[src/rtl/pru1_cpu_oci_dct_packer.sv]
// Packs 2-bit trace compression codes into 30-bit words of 15 slots, with
// flush, drain-to-end and sticky overflow handling.
module pru1_cpu_oci_dct_packer (
  input  logic        clk,
  input  logic        reset_n,
  input  logic        trc_on,
  input  logic        tr_valid,
  input  logic [1:0]  tr_code,
  input  logic        flush_req,
  input  logic        test_ending,
  input  logic        word_ready,
  output logic        word_valid,
  output logic [29:0] dct_buffer,
  output logic [3:0]  dct_count,
  output logic        overflow,
  output logic        test_has_ended
);

  typedef enum logic [1:0] {IDLE, PACK, DRAIN, ENDED} state_t;

  localparam logic [3:0] LAST_SLOT = 4'd14;

  state_t      state;
  logic [29:0] acc;
  logic [3:0]  acc_cnt;

  logic        slot_free;
  logic        in_pack;
  logic        accept;
  logic        drop;
  logic        pack_emit;
  logic        drain_emit;
  logic        emit;
  logic [29:0] acc_ins;
  logic [29:0] emit_buf;
  logic [3:0]  emit_cnt;

  // NOTE: every always_comb output gets a default first so no latch can be inferred.
  always_comb begin
    slot_free  = !word_valid || word_ready;
    in_pack    = (state == PACK);
    accept     = 1'b0;
    drop       = 1'b0;
    pack_emit  = 1'b0;
    drain_emit = 1'b0;
    // The code lands in slot acc_cnt; at slot 14 this is {tr_code, acc[27:0]}.
    acc_ins    = acc | ({28'b0, tr_code} << {acc_cnt, 1'b0});
    emit_buf   = acc;
    emit_cnt   = acc_cnt;

    if (in_pack && trc_on && tr_valid) begin
      if (acc_cnt < LAST_SLOT || slot_free) accept = 1'b1;
      else                                  drop   = 1'b1;
    end

    if (in_pack) begin
      pack_emit = (accept && acc_cnt == LAST_SLOT) ||
                  (flush_req && slot_free && (acc_cnt != 4'd0 || accept));
      if (accept) begin
        emit_buf = acc_ins;
        emit_cnt = acc_cnt + 4'd1;
      end
    end

    drain_emit = (state == DRAIN) && (acc_cnt != 4'd0) && slot_free;
    emit       = pack_emit || drain_emit;
  end

  // NOTE: sequential state uses non-blocking assignments only.
  always_ff @(posedge clk) begin
    if (!reset_n) begin
      state          <= IDLE;
      acc            <= '0;
      acc_cnt        <= '0;
      word_valid     <= 1'b0;
      dct_buffer     <= '0;
      dct_count      <= '0;
      overflow       <= 1'b0;
      test_has_ended <= 1'b0;
    end else begin
      if (state != ENDED) begin
        if (emit) begin
          word_valid <= 1'b1;
          dct_buffer <= emit_buf;
          dct_count  <= emit_cnt;
          acc        <= '0;
          acc_cnt    <= '0;
        end else begin
          if (word_valid && word_ready) word_valid <= 1'b0;
          if (accept) begin
            acc     <= acc_ins;
            acc_cnt <= acc_cnt + 4'd1;
          end
        end
        if (drop) overflow <= 1'b1;
      end

      case (state)
        IDLE: begin
          if (test_ending) state <= DRAIN;
          else if (trc_on) state <= PACK;
        end
        PACK: begin
          if (test_ending)  state <= DRAIN;
          else if (!trc_on) state <= IDLE;
        end
        DRAIN: begin
          // Done once the accumulator is empty and the last word has left.
          if (acc_cnt == 4'd0 && (!word_valid || word_ready)) begin
            state          <= ENDED;
            test_has_ended <= 1'b1;
          end
        end
        default: state <= ENDED;
      endcase
    end
  end

endmodule
[config.mk]
export PLATFORM = asap7
export DESIGN_NAME = pru1_cpu_oci_dct_packer
export DESIGN_NICKNAME = d
export VERILOG_FILES = /design/src/rtl/pru1_cpu_oci_dct_packer.sv
export SDC_FILE = /design/constraint.sdc
export NUM_CORES = 1
export LEC_CHECK = 0
export BUFFER_PORTS_ARGS = -buffer_cell BUFx4_ASAP7_75t_R
export CAP_MARGIN = 0
export CORE_MARGIN = 1
export CORE_UTILIZATION = 56
export CORNER = BC
export DETAILED_ROUTE_END_ITERATION = 7
export HOLD_SLACK_MARGIN = 3.0
export PLACE_DENSITY_LB_ADDON = 0.12
export SYNTH_ARGS = -nofsm -noshare
export SYNTH_HDL_FRONTEND = slang
export SYNTH_SLANG_ARGS = --single-unit
[constraint.sdc]
# times in ps, capacitances in fF
create_clock -name clk -period 271 [get_ports clk]
set_clock_uncertainty 15 [all_clocks]
set_input_delay 40.65 -clock clk [delete_from_list [all_inputs] [get_ports clk]]
set_output_delay 40.65 -clock clk [all_outputs]
set_load 1 [all_outputs]
# Word-level counts from Yosys, hierarchy flattened
# Cells that the tools add are included.
[op_classes]
n_addsub = 1
order_cmp = 1
eq_ne = 7
n_shift = 1
mux = 19
bitwise = 1
reduce_logical = 24
[op_table]
columns = ["operator", "n"]
rows = [
  ["2-to-1 mux 30 bit", 3],
  ["bitwise OR 30 bit", 1],
  ["left shift 2 x 5 -> 30 bit", 1],
  ["2-to-1 mux 4 bit", 3],
  ["2-to-1 mux 2 bit", 5],
  ["logical AND 1 bit", 9],
  ["AND reduction 2 bit", 4],
  ["2-to-1 mux 1 bit", 7],
  ["inequality test 3 bit, second input constant", 2],
  ["one-hot mux 2 bit (3 select lines)", 1],
  ["logical OR 1 bit", 5],
  ["adder 4 x 1 -> 4 bit, second input constant", 1],
  ["equality test 4 bit, second input constant", 1],
  ["logical NOT 4 bit", 1],
  ["less-than comparator 4 bit, second input constant", 1],
  ["nonzero test 4 bit", 1],
  ["AND reduction 3 bit", 1],
  ["equality test 2 x 1 -> 1 bit, second input constant", 1],
  ["equality test 2 bit, second input constant", 1],
  ["logical NOT 2 bit", 1],
  ["inequality test 2 x 1 -> 1 bit, second input constant", 1],
  ["inequality test 2 bit, second input constant", 1],
  ["nonzero test 2 bit", 1],
  ["logical NOT 1 bit", 1],
]
[word_totals]
reg_bits = 73
word_cells = 62

# Logic depth before layout (Yosys ltp)
# Gate-level depths: netlist (run 1).
[depth]
word_depth = 12
depth_mapped = 8
ltp_nobuf = 5

# Worst setup path after synthesis (run 1)
# OpenSTA, ideal clock, no wires.
[synth_path]
path_kind = "register -> register"
from = "reg acc_cnt[2]"
to = "reg dct_count[1]"
t_arrival_ps = 193.3
t_required_ps = 240.8
path_slack_ps = 47.5
path_stages_with_launch = 9
n_path_buf = 3
period_less_slack_ps = 223.5
path_cell_list = "DFFHQNx1 > BUFx6f > OR5x1 > AND4x2 > NAND2x2 > BUFx6f > BUFx12f > AND4x1 > AO31x2"
[synth_via]
elab_chain_cells = 10
word_cells_on_any_way = 17
cone_classes = "order compare (1); eq/ne (1); mux (5); reduce/logical (10)"
[synth_lines]
columns = ["item", "line", "rtl"]
rows = [
  ["from (decl)", "25", "logic [3:0] acc_cnt;"],
  ["from (signal assigned)", "92", "acc_cnt <= acc_cnt + 4'd1;"],
  ["less-than comparator 4 bit", "52", "if (acc_cnt < LAST_SLOT || slot_free) accept = 1'b1;"],
  ["logical OR 1 bit", "52", ""],
  ["2-to-1 mux 1 bit", "52", ""],
  ["2-to-1 mux 1 bit", "51", "if (in_pack && trc_on && tr_valid) begin"],
  ["logical OR 1 bit", "58", "(flush_req && slot_free && (acc_cnt != 4'd0 || accept));"],
  ["logical AND 1 bit", "58", ""],
  ["logical OR 1 bit", "57", "pack_emit = (accept && acc_cnt == LAST_SLOT) ||"],
  ["2-to-1 mux 1 bit", "56", "if (in_pack) begin"],
  ["logical OR 1 bit", "66", "emit = pack_emit || drain_emit;"],
  ["AND reduction 2 bit (no source line)", "--", ""],
  ["to (signal assigned)", "85", "dct_count <= emit_cnt;"],
  ["to (decl)", "14", "output logic [3:0] dct_count,"],
]
# Several ways; a longest one is shown, not always the timed one.
# A chain may end at the register's enable or synchronous reset.

# Worst setup path after layout (run 1)
[layout_path]
from = "reg acc_cnt[3]"
to = "reg dct_buffer[6]"
[layout_via]
elab_chain_cells = 10
word_cells_on_any_way = 19
cone_classes = "order compare (1); eq/ne (1); shift (1); mux (5); bitwise (1); reduce/logical (10)"
[layout_lines]
columns = ["item", "line", "rtl"]
rows = [
  ["less-than comparator 4 bit", "52", ""],
  ["logical OR 1 bit", "52", ""],
  ["2-to-1 mux 1 bit", "52", ""],
  ["2-to-1 mux 1 bit", "51", ""],
  ["logical OR 1 bit", "58", ""],
  ["logical AND 1 bit", "58", ""],
  ["logical OR 1 bit", "57", ""],
  ["2-to-1 mux 1 bit", "56", ""],
  ["logical OR 1 bit", "66", ""],
  ["AND reduction 2 bit (no source line)", "--", ""],
  ["to (signal assigned)", "84", "dct_buffer <= emit_buf;"],
  ["to (decl)", "13", "output logic [29:0] dct_buffer,"],
]
# Several ways; a longest one is shown, not always the timed one.

==> key figures, run 1 <==
Pwr
  – Clock share of power: 40.4%
  – P_int: 0.000636 W
  – Pwr/cell area: 15200 nW/um^2
  – Lkg Pwr: 36.6 nW
  – Register share of total power: 51.1%
  – Comb pwr share: 8.5%
  – Switch share: 22.7%
  – Peak VDD IR: 0.00504 V
  – Sw Pwr: 0.000187 W

Drt
  – DR vias: 3165
  – DRT Pass-1 Iters: 4
  – Initial DRC Count: 103
  – DRC Markers: 0
  – Avg Vias per Cell: 6.73
  – Detail Route Antenna Nets: 0
  – Drt total wl: 837 microns
  – WL/cell: 1.78 microns

Logic synthesis
  – Compound-Gate Fraction of Synth Area: 22.8%
  – FFs w/ async S/R, synth: 0%
  – Post-synthesis cell area: 46.7 sq um
  – Area share of fa/ha/maj cells after synthesis: 0%
  – Top_reg_cell synth: DFFHQNx1
  – Synthesized-area fraction occupied by and/or/nand/nor cells: 20.6%
  – Mean Syn Cell Area: 0.132 sq um
  – Seq/Total Area, Yosys: 45.6%
  – Post-Syn Nets: 363
  – XOR/XNOR share of the synthesized area: 0.344%
  – #FFs+latches synth: 73
  – Synth cell types: 29
  – Main combinational cell family by area after synthesis: compound AO/OA/AOI/OAI gates
  – Ys Warns: 1
  – Syn Inst Count: 354

Global routing
  – First-pass GRT wire length: 1410 microns
  – Gr usage total: 8.83%
  – Number of global-route vias before repair: 3000
  – Largest net degree at the start of global routing: 36
  – Grt total ovfl: 0

Finish
  – Fin nets: 408
  – Final Instance Count excl. Fillers: 470
  – Fraction of layout cells with a size suffix above 1: 32.2%
  – Diode count: 0
  – Layout area overhead: 16.2%
  – Finished Core Util: 67.1%
  – FILL cells: 452

Timing
  – Tightest Pin Transition: 104 ps
  – Final Hold Fails: 0
  – Slew HR: 67.4%
  – Final WS setup: 10.1 ps
  – Setup Viol. Count Final: 0
  – Final worst-path cycle share: 96.3%
  – RSZ-0062 raised after global routing: no
  – Fin. max-slew vios: 0
  – Fmax: 3830 MHz
  – Final min period: 261 ps
  – Min Hold Slack: 9.79 ps
  – TNS Setup: 0 ps

Critical path
  – Critical path buffers and inverters: 1
  – Top delay family on crit path: simple AND/OR/NAND/NOR gates
  – Worst EP required: 291 ps
  – Worst Setup End Kind: flip-flop
  – Largest stage delay, worst path: 61 ps
  – R2R setup slack: 10 ps
  – Slowest-stage cell, CP: DFFHQNx1
  – CP arrival: 281 ps
  – CP cell instances: OR5x1, AND4x2, NAND2x2, NAND2x2, BUFx3, AOI211x1
  – Crit-path max FO: 21
  – Crit path kind: flip-flop to flip-flop
  – Startpoint Class: flip-flop
  – Most used cell, CP: NAND2x2

CTS
  – Post-cts resize count: 0
  – H-tree levels: 3
  – Skew-Pair Late Insertion Delay: 47 ps
  – Max clock buf depth: 2
  – Total CTS buffers: 9
  – Root Driver: BUFx2
  – CTS Sinks: 73
  – CTS tree: built
  – Worst-path clk slew: 27 ps

Floorplan
  – Die area: 124 sq um
  – Die Y: 11.1 microns
  – Die Width: 11.1 microns
  – Core area: 80.8 sq um
  – Row count: 33
  – Starting density of the core: 57.7%
  – # IOs: 46

Placed design
  – Detailed Place HPWL: 586 microns
  – Post-Place Cells: 453
  – GP Congestion: 0.550
  – Setup WS pre-CTS: 20.5 ps
  – IO Port Bufs: 45

Min path
  – HP Class: input port to flip-flop

Run
  – Max-Cap Viols: 0

Outcome
  – Status: finished, final reports clean
[worst min-delay path, delay by kind of cell]
family | cells | cell delay, ps
compound gates | 1 | 16
buf+inv | 2 | 28
[metal layers]
layer / GRT usage (%) / up-vias / wire (microns)
M7: 0 / - / 0
M1: - / 1285 / -
M2: 20.4 / 1686 / 348
M5: 3.05 / 0 / 21
M6: 0 / 0 / 0
M4: 2.71 / 35 / 69
M3: 17.0 / 159 / 397
[final timing paths]
path,startpoint,end,depth (start not counted)
worst max-delay path,acc_cnt[3],dct_buffer[6],6
worst min-delay path,test_ending,state[1],3
worst max register to register,acc_cnt[3],dct_buffer[6],6
worst min register to register,acc[15],acc[15],2
[synth_stat cells, types with 2 or more instances]
master     n  area (sq um)
AND2x2     9         0.787
AND2x4     2         0.292
AND3x1    41          3.59
AND4x1     7         0.714
AO21x1    30          2.62
AO31x2     2         0.467
AOI211x1  12          2.10
BUFx2     10         0.729
BUFx3      7         0.612
BUFx4f     4         0.467
BUFx6f     2         0.292
DFFHQNx1  73          21.3
INVx1     60          2.62
NAND2x1    9         0.787
NAND2x2    2         0.292
NOR2x1    16          1.40
OA211x2   18          2.10
OA21x2    19          1.94
OAI21x1   10          1.17
OR2x2      2         0.175
OR3x1      3         0.262
OR4x1      6         0.612
OR5x1      4         0.467
[stage by stage]
step | total power, W | area [sq um]
after floorplan | 0.000486 | 46.7
after global placement | 0.000506 | 52.1
after detailed placement | 0.000507 | 52.1
after CTS | 0.000823 | 54.2
after global routing | 0.000841 | 54.2
final | 0.000823 | 54.2
[power groups by stage]
stage / sequential [W] / combinational, W / clock, W
2_1_floorplan: 0.000437 / 0.0000488 / 0
3_3_place_gp: 0.000437 / 0.0000688 / 0
3_5_place_dp: 0.000437 / 0.0000693 / 0
4_1_cts: 0.000421 / 0.0000698 / 0.000332
5_1_grt: 0.000421 / 0.0000729 / 0.000347
6_report: 0.000421 / 0.0000696 / 0.000333
[sequential cells by signal, indices dropped and copies added, names as in the netlist]
name,cells
acc,30
dct_buffer,30
acc_cnt,4
dct_count,4
state,2
overflow,1
test_has_ended,1
word_valid,1
[placed cells by master, fill, tap and decap left out, types with 11 or more instances in the layout]
| master | instances |
|---|---|
| DFFHQNx1 | 73 |
| INVx1 | 60 |
| BUFx4 | 45 |
| AND3x1 | 41 |
| AO21x1 | 30 |
| OA21x2 | 19 |
| OA211x2 | 18 |
| NOR2x1 | 16 |
| AOI211x1 | 12 |
| BUFx2 | 11 |
[area by class of cell]
cell class              count  area, sq um  share of cell area (%)
inverters                  60         2.62                    4.84
repair buffers             58         5.89                    10.9
well taps                  66         1.92                    3.55
multi-input cells         197         20.4                    37.6
clock buffers              15         1.98                    3.66
clock inverters             1        0.102                   0.188
flip-flops and latches     73         21.3                    39.3
[logic make-up (layout without fill, tap and decap cells)]
group,count (synthesis),count (layout)
simple gates,103,103
compound gates,93,93
buf+inv,84,134
flops,73,73
xor+xnor,1,1
[timing repair]
item                      in CTS  in global routing
hold endpoints to repair       1                  0
hold buffers                   1                  0
setup buffers                  0                  0
Note: power is estimated with default switching activity, not from simulation.
==> run 2, diff against run 1 <==
--- a/config.mk
+++ b/config.mk
@@ -10,6 +10,7 @@
 export CORE_MARGIN = 1
 export CORE_UTILIZATION = 56
 export CORNER = BC
+export CTS_BUF_LIST = BUFx16f_ASAP7_75t_R
 export DETAILED_ROUTE_END_ITERATION = 7
 export HOLD_SLACK_MARGIN = 3.0
 export PLACE_DENSITY_LB_ADDON = 0.12
==> run 2 against run 1 <==
  * Via count is 1.7% higher
  * Final area is 2.6% higher
  * Sequential power is 1% higher
  * Highest routed layer unchanged
  * Flip-flop and latch count stayed put
  * Power is 24% higher
  * Cell count is 0.21% lower
  * Clock-buffer cell count is 5 lower
==> key figures, run 2 (synthesis gave the netlist of run 1 again) <==
Outcome
  – Status: finished, final reports clean

Critical path
  – Crit-path max FO: 21
  – Worst Setup End Kind: flip-flop
  – Crit path kind: flip-flop to flip-flop
  – Worst EP required: 279 ps
  – CP arrival: 265 ps
  – Startpoint Class: flip-flop

CTS
  – Skew-Pair Late Insertion Delay: 37 ps
  – CTS tree: built
  – Max clock buf depth: 2
  – H-tree levels: 3
  – Root Driver: BUFx16f
  – Setup Fix Bufs, Post-CTS: 0
  – Hold-fix buffers, CTS: 0
  – Worst-path clk slew: 8 ps
  – Total CTS buffers: 9
  – CTS Sinks: 73
  – Post-cts resize count: 0

Finish
  – Fin area: 55.6 sq um
  – Fin nets: 407
  – Layout area overhead: 19.2%
  – Fraction of layout cells with a size suffix above 1: 31.8%
  – Commonest cells after routing, fill and taps aside: DFFHQNx1, INVx1, BUFx4, AND3x1, AO21x1
  – Area of the multi-input gates: 20.4 sq um
  – Diode count: 0
  – Most common cell after layout, fill and taps aside: DFFHQNx1
  – Top Registers: acc x30, dct_buffer x30
  – Register area: 21.3 sq um
  – FILL cells: 450

Timing
  – Final min period: 257 ps
  – Fmax: 3890 MHz
  – TNS Setup: 0 ps
  – Slew HR: 68.3%
  – Final Hold Fails: 0
  – Setup Viol. Count Final: 0
  – RSZ-0062 raised after global routing: no
  – Fin. max-slew vios: 0
  – Min Hold Slack: 10.5 ps
  – Final worst-path cycle share: 94.9%
  – Tightest Pin Transition: 102 ps

Drt
  – DRT M2 WL: 343 microns
  – M4 wire length: 73 microns
  – Initial DRC Count: 139
  – Detail Route Antenna Nets: 0
  – DRC Markers: 0
  – DR vias: 3218
  – Avg Vias per Cell: 6.86
  – DRT Pass-1 Iters: 4
  – Drt total wl: 848 microns
  – M3 Routed Length: 411 microns
  – DR top layer: M5
  – WL/cell: 1.81 microns

Floorplan
  – Die Y: 11.1 microns
  – Row count: 33
  – Die Width: 11.1 microns
  – Core area: 80.8 sq um
  – Starting density of the core: 57.7%
  – Die area: 124 sq um
  – # IOs: 46

Global routing
  – Number of global-route vias before repair: 3038
  – Gr usage total: 8.97%
  – Largest net degree at the start of global routing: 36
  – First-pass GRT wire length: 1420 microns
  – Grt total ovfl: 0

Pwr
  – Lkg Pwr: 38.3 nW
  – Peak VDD IR: 0.00699 V
  – Pwr/cell area: 18400 nW/um^2

Placed design
  – GP Congestion: 0.550
  – Detailed Place HPWL: 586 microns
  – Dpl cell area: 52.1 sq um
  – IO Port Bufs: 45

Min path
  – HP Class: input port to flip-flop

Run
  – Max-Cap Viols: 0
run 2: cell count changes in the layout (fill, tap and decap cells not counted), moves of 3 or more:
cell	delta
BUFx2	-11
BUFx16f	+10
INVx2	+4
BUFx12	-3
run 2: path summary, 6_finish.rpt:
kind                                  start             to  slack [ps]  cells after the start
worst max-delay path             acc_cnt[3]  dct_buffer[7]          14                      6
worst min-delay path            test_ending       state[1]          10                      2
worst max register to register   acc_cnt[3]  dct_buffer[7]          14                      6
worst min register to register      acc[21]        acc[21]          30                      2
run 2: metrics by stage:
step / power [W] / worst slack [ps] / util [%] / std cells
detailed placement: 0.000507 / 20.5 / 64.4 / 453
global route: 0.00104 / 7.28 / 68.8 / 469
global placement: 0.000506 / 24.5 / 64.4 / 453
CTS: 0.00102 / 17.2 / 68.8 / 469
finish: 0.00102 / 13.7 / 68.8 / 469
floorplan: 0.000486 / 47.5 / - / 354
run 2: power breakdown:
part | switching [W] | total (W) | internal [W] | leakage, nW
Combinational | 0.0000346 | 0.0000694 | 0.0000347 | 22.8
Sequential | 0.00000434 | 0.000427 | 0.000423 | 12.0
Clock | 0.000183 | 0.000525 | 0.000342 | 3.49
run 2: area by class of cell:
cell class	instances	area share [%]
sequential	73	38.3
multi-input combinational	197	36.7
inverter	60	4.72
timing repair buffer	57	10.5
clock inverter	6	0.681
tap	66	3.46
clock buffer	10	5.77
run 2: layer usage:
metal	up-vias	global-route usage (%)
M1	1283	-
M5	0	2.75
M3	174	17.7
M4	33	2.74
M7	-	0
M6	0	0
M2	1728	20.5
run 2: critical path: stages, from the launching register on:
cell and delay (ps):
DFFHQNx1 56, OR5x1 43, AND4x2 23, NAND2x2 24, NAND2x2 30, BUFx3 32
AOI211x1 13
==> run 3, diff against run 2 <==
--- a/config.mk
+++ b/config.mk
@@ -8,7 +8,7 @@
 export BUFFER_PORTS_ARGS = -buffer_cell BUFx4_ASAP7_75t_R
 export CAP_MARGIN = 0
 export CORE_MARGIN = 1
-export CORE_UTILIZATION = 56
+export CORE_UTILIZATION = 52
 export CORNER = BC
 export CTS_BUF_LIST = BUFx16f_ASAP7_75t_R
 export DETAILED_ROUTE_END_ITERATION = 7
==> constraint.sdc (replaced) <==
# times in ps, capacitances in fF
create_clock -name clk -period 230 [get_ports clk]
set_clock_uncertainty 15 [all_clocks]
set_input_delay 34.5 -clock clk [delete_from_list [all_inputs] [get_ports clk]]
set_output_delay 34.5 -clock clk [all_outputs]
set_load 1 [all_outputs]
==> run 3 against run 2 <==
  * Register-to-register slack lost 6 ps
  * Utilization shrank 2.7 points
  * Power grew 13%
  * Setup slack lost 5.8 ps
  * Combinational power grew 25%
  * Critical endpoint is now dct_buffer[9]
  * Clock power grew 8.2%
  * Sequential share of layout area shrank 0.97 points
  * Die area grew 6.3%
  * First-iteration DRC count shrank 42%
  * Largest power group unchanged
  * Highest routed layer unchanged
  * Maximum frequency grew 16%
==> key figures, run 3 (synthesis gave the netlist of run 1 again) <==
Finish
  – Final Instance Count excl. Fillers: 489
  – Register area: 21.3 sq um
  – Most common cell after layout, fill and taps aside: DFFHQNx1
  – Fin area: 57.1 sq um
  – FILL cells: 480
  – Commonest cells after routing, fill and taps aside: DFFHQNx1, INVx1, BUFx4, AND3x1, AO21x1
  – Area of the multi-input gates: 20.4 sq um
  – Diode count: 0
  – Layout area overhead: 22.3%
  – Top Registers: acc x30, dct_buffer x30
  – Fin nets: 425
  – Fraction of layout cells with a size suffix above 1: 34.4%

Drt
  – Initial DRC Count: 80
  – Avg Vias per Cell: 6.58
  – DRT M2 WL: 353 microns
  – M3 Routed Length: 386 microns
  – Drt total wl: 832 microns
  – DRT Pass-1 Iters: 4
  – Detail Route Antenna Nets: 0
  – WL/cell: 1.70 microns
  – DR vias: 3219
  – DRC Markers: 0
  – M4 wire length: 67 microns

CTS
  – Worst-path clk slew: 9 ps
  – Skew-Pair Late Insertion Delay: 39 ps
  – CTS Sinks: 73
  – Total CTS buffers: 9
  – H-tree levels: 3
  – CTS tree: built
  – Max clock buf depth: 2
  – Root Driver: BUFx16f

Critical path
  – Reg2reg start: acc_cnt[2]
  – Worst Setup End Kind: flip-flop
  – Worst R2R End: dct_buffer[9]
  – Crit path kind: flip-flop to flip-flop
  – CP Launch Point: acc_cnt[2]
  – Reg2Reg Depth: 7
  – CP Capture Point: dct_buffer[9]
  – Worst EP required: 241 ps
  – CP arrival: 233 ps
  – Startpoint Class: flip-flop
  – R2R setup slack: 8 ps
  – Crit-path max FO: 29

Global routing
  – Number of global-route vias before repair: 2939
  – Grt total ovfl: 0
  – Largest net degree at the start of global routing: 35
  – First-pass GRT wire length: 1390 microns
  – Gr usage total: 8.03%

Floorplan
  – Starting density of the core: 54.1%
  – Die Y: 11.5 microns
  – # IOs: 46
  – Die area: 132 sq um
  – Die Width: 11.5 microns
  – Core area: 86.3 sq um
  – Row count: 34

Placed design
  – Detailed Place HPWL: 606 microns
  – Post-Place Cells: 469
  – IO Port Bufs: 45
  – GP Congestion: 0.542
  – Dpl cell area: 53.5 sq um

Pwr
  – Pwr/cell area: 20300 nW/um^2
  – Power Total: 0.00116 W
  – Lkg Pwr: 40.6 nW
  – Peak VDD IR: 0.00655 V

Timing
  – Fmax: 4500 MHz
  – Min Hold Slack: 13.4 ps
  – Slew HR: 68.4%
  – Tightest Pin Transition: 101 ps
  – Final Hold Fails: 0
  – Setup Viol. Count Final: 0
  – Final min period: 222 ps
  – Fin. max-slew vios: 0
  – RSZ-0062 raised after global routing: no
  – TNS Setup: 0 ps
  – Final worst-path cycle share: 96.6%

Min path
  – HP Class: input port to flip-flop

Run
  – Max-Cap Viols: 0

Outcome
  – Status: finished, final reports clean
==> run 3: cell count changes in the layout (fill, tap and decap cells not counted), sizes merged <==
cell  change
INV       +1
BUF      +17
==> run 3: critical path, stage by stage (launching register included) <==
cell      delay (ps)
DFFHQNx1          46
BUFx3             22
NOR2x1            10
AO32x1            31
NAND2x2           18
BUFx6f            22
AO21x1            18
OA211x2           19
==> run 3: cell type report <==
class / instances / share of cell area, %
clock buffers: 9 / 5.06
multi-input cells: 197 / 35.8
well taps: 68 / 3.47
flip-flops and latches: 73 / 37.3
clock inverters: 7 / 0.664
inverters: 60 / 4.60
repair buffers: 75 / 13.1
==> run 3: timing repair <==
action                                  CTS  global route
hold buffers                              0             1
endpoints found under the setup margin    0             7
resized for setup                         0             1
setup buffers                             0             3
endpoints found under the hold margin     0             1
==> run 3: through the flow <==
stage          worst slack [ps]  utilization (%)
4_1_cts                    4.30             65.8
6_report                   7.88             66.2
3_5_place_dp               4.28             62.0
3_3_place_gp               4.68             62.0
5_1_grt                    2.88             66.2
2_1_floorplan              6.50                -
==> run 3: where the power goes <==
part,internal (W),switching [W],leakage [nW]
combinational,0.0000448,0.0000420,25.4
sequential,0.000499,0.00000424,12.0
clock,0.000362,0.000206,3.13
total,0.000906,0.000252,40.6
==> run 3: worst min-delay path by stage <==
stage                startpoint  endpoint  slack [ps]  cells after the start
floorplan           test_ending  state[1]          25                      1
global placement        acc[22]   acc[22]          29                      2
detailed placement      acc[24]   acc[24]          29                      2
CTS                 test_ending  state[1]           4                      2
global route        test_ending  state[1]          13                      3
finish              test_ending  state[1]          13                      3
==> run 3: metal layers <==
metal | up-vias | part of all wire (%) | track usage (%)
M6 | 0 | 0 | 0
M5 | 0 | 3.0 | 2.99
M7 | - | 0 | 0
M2 | 1724 | 42 | 18.7
M3 | 146 | 46 | 15.0
M4 | 30 | 8.1 | 2.74
M1 | 1319 | - | -
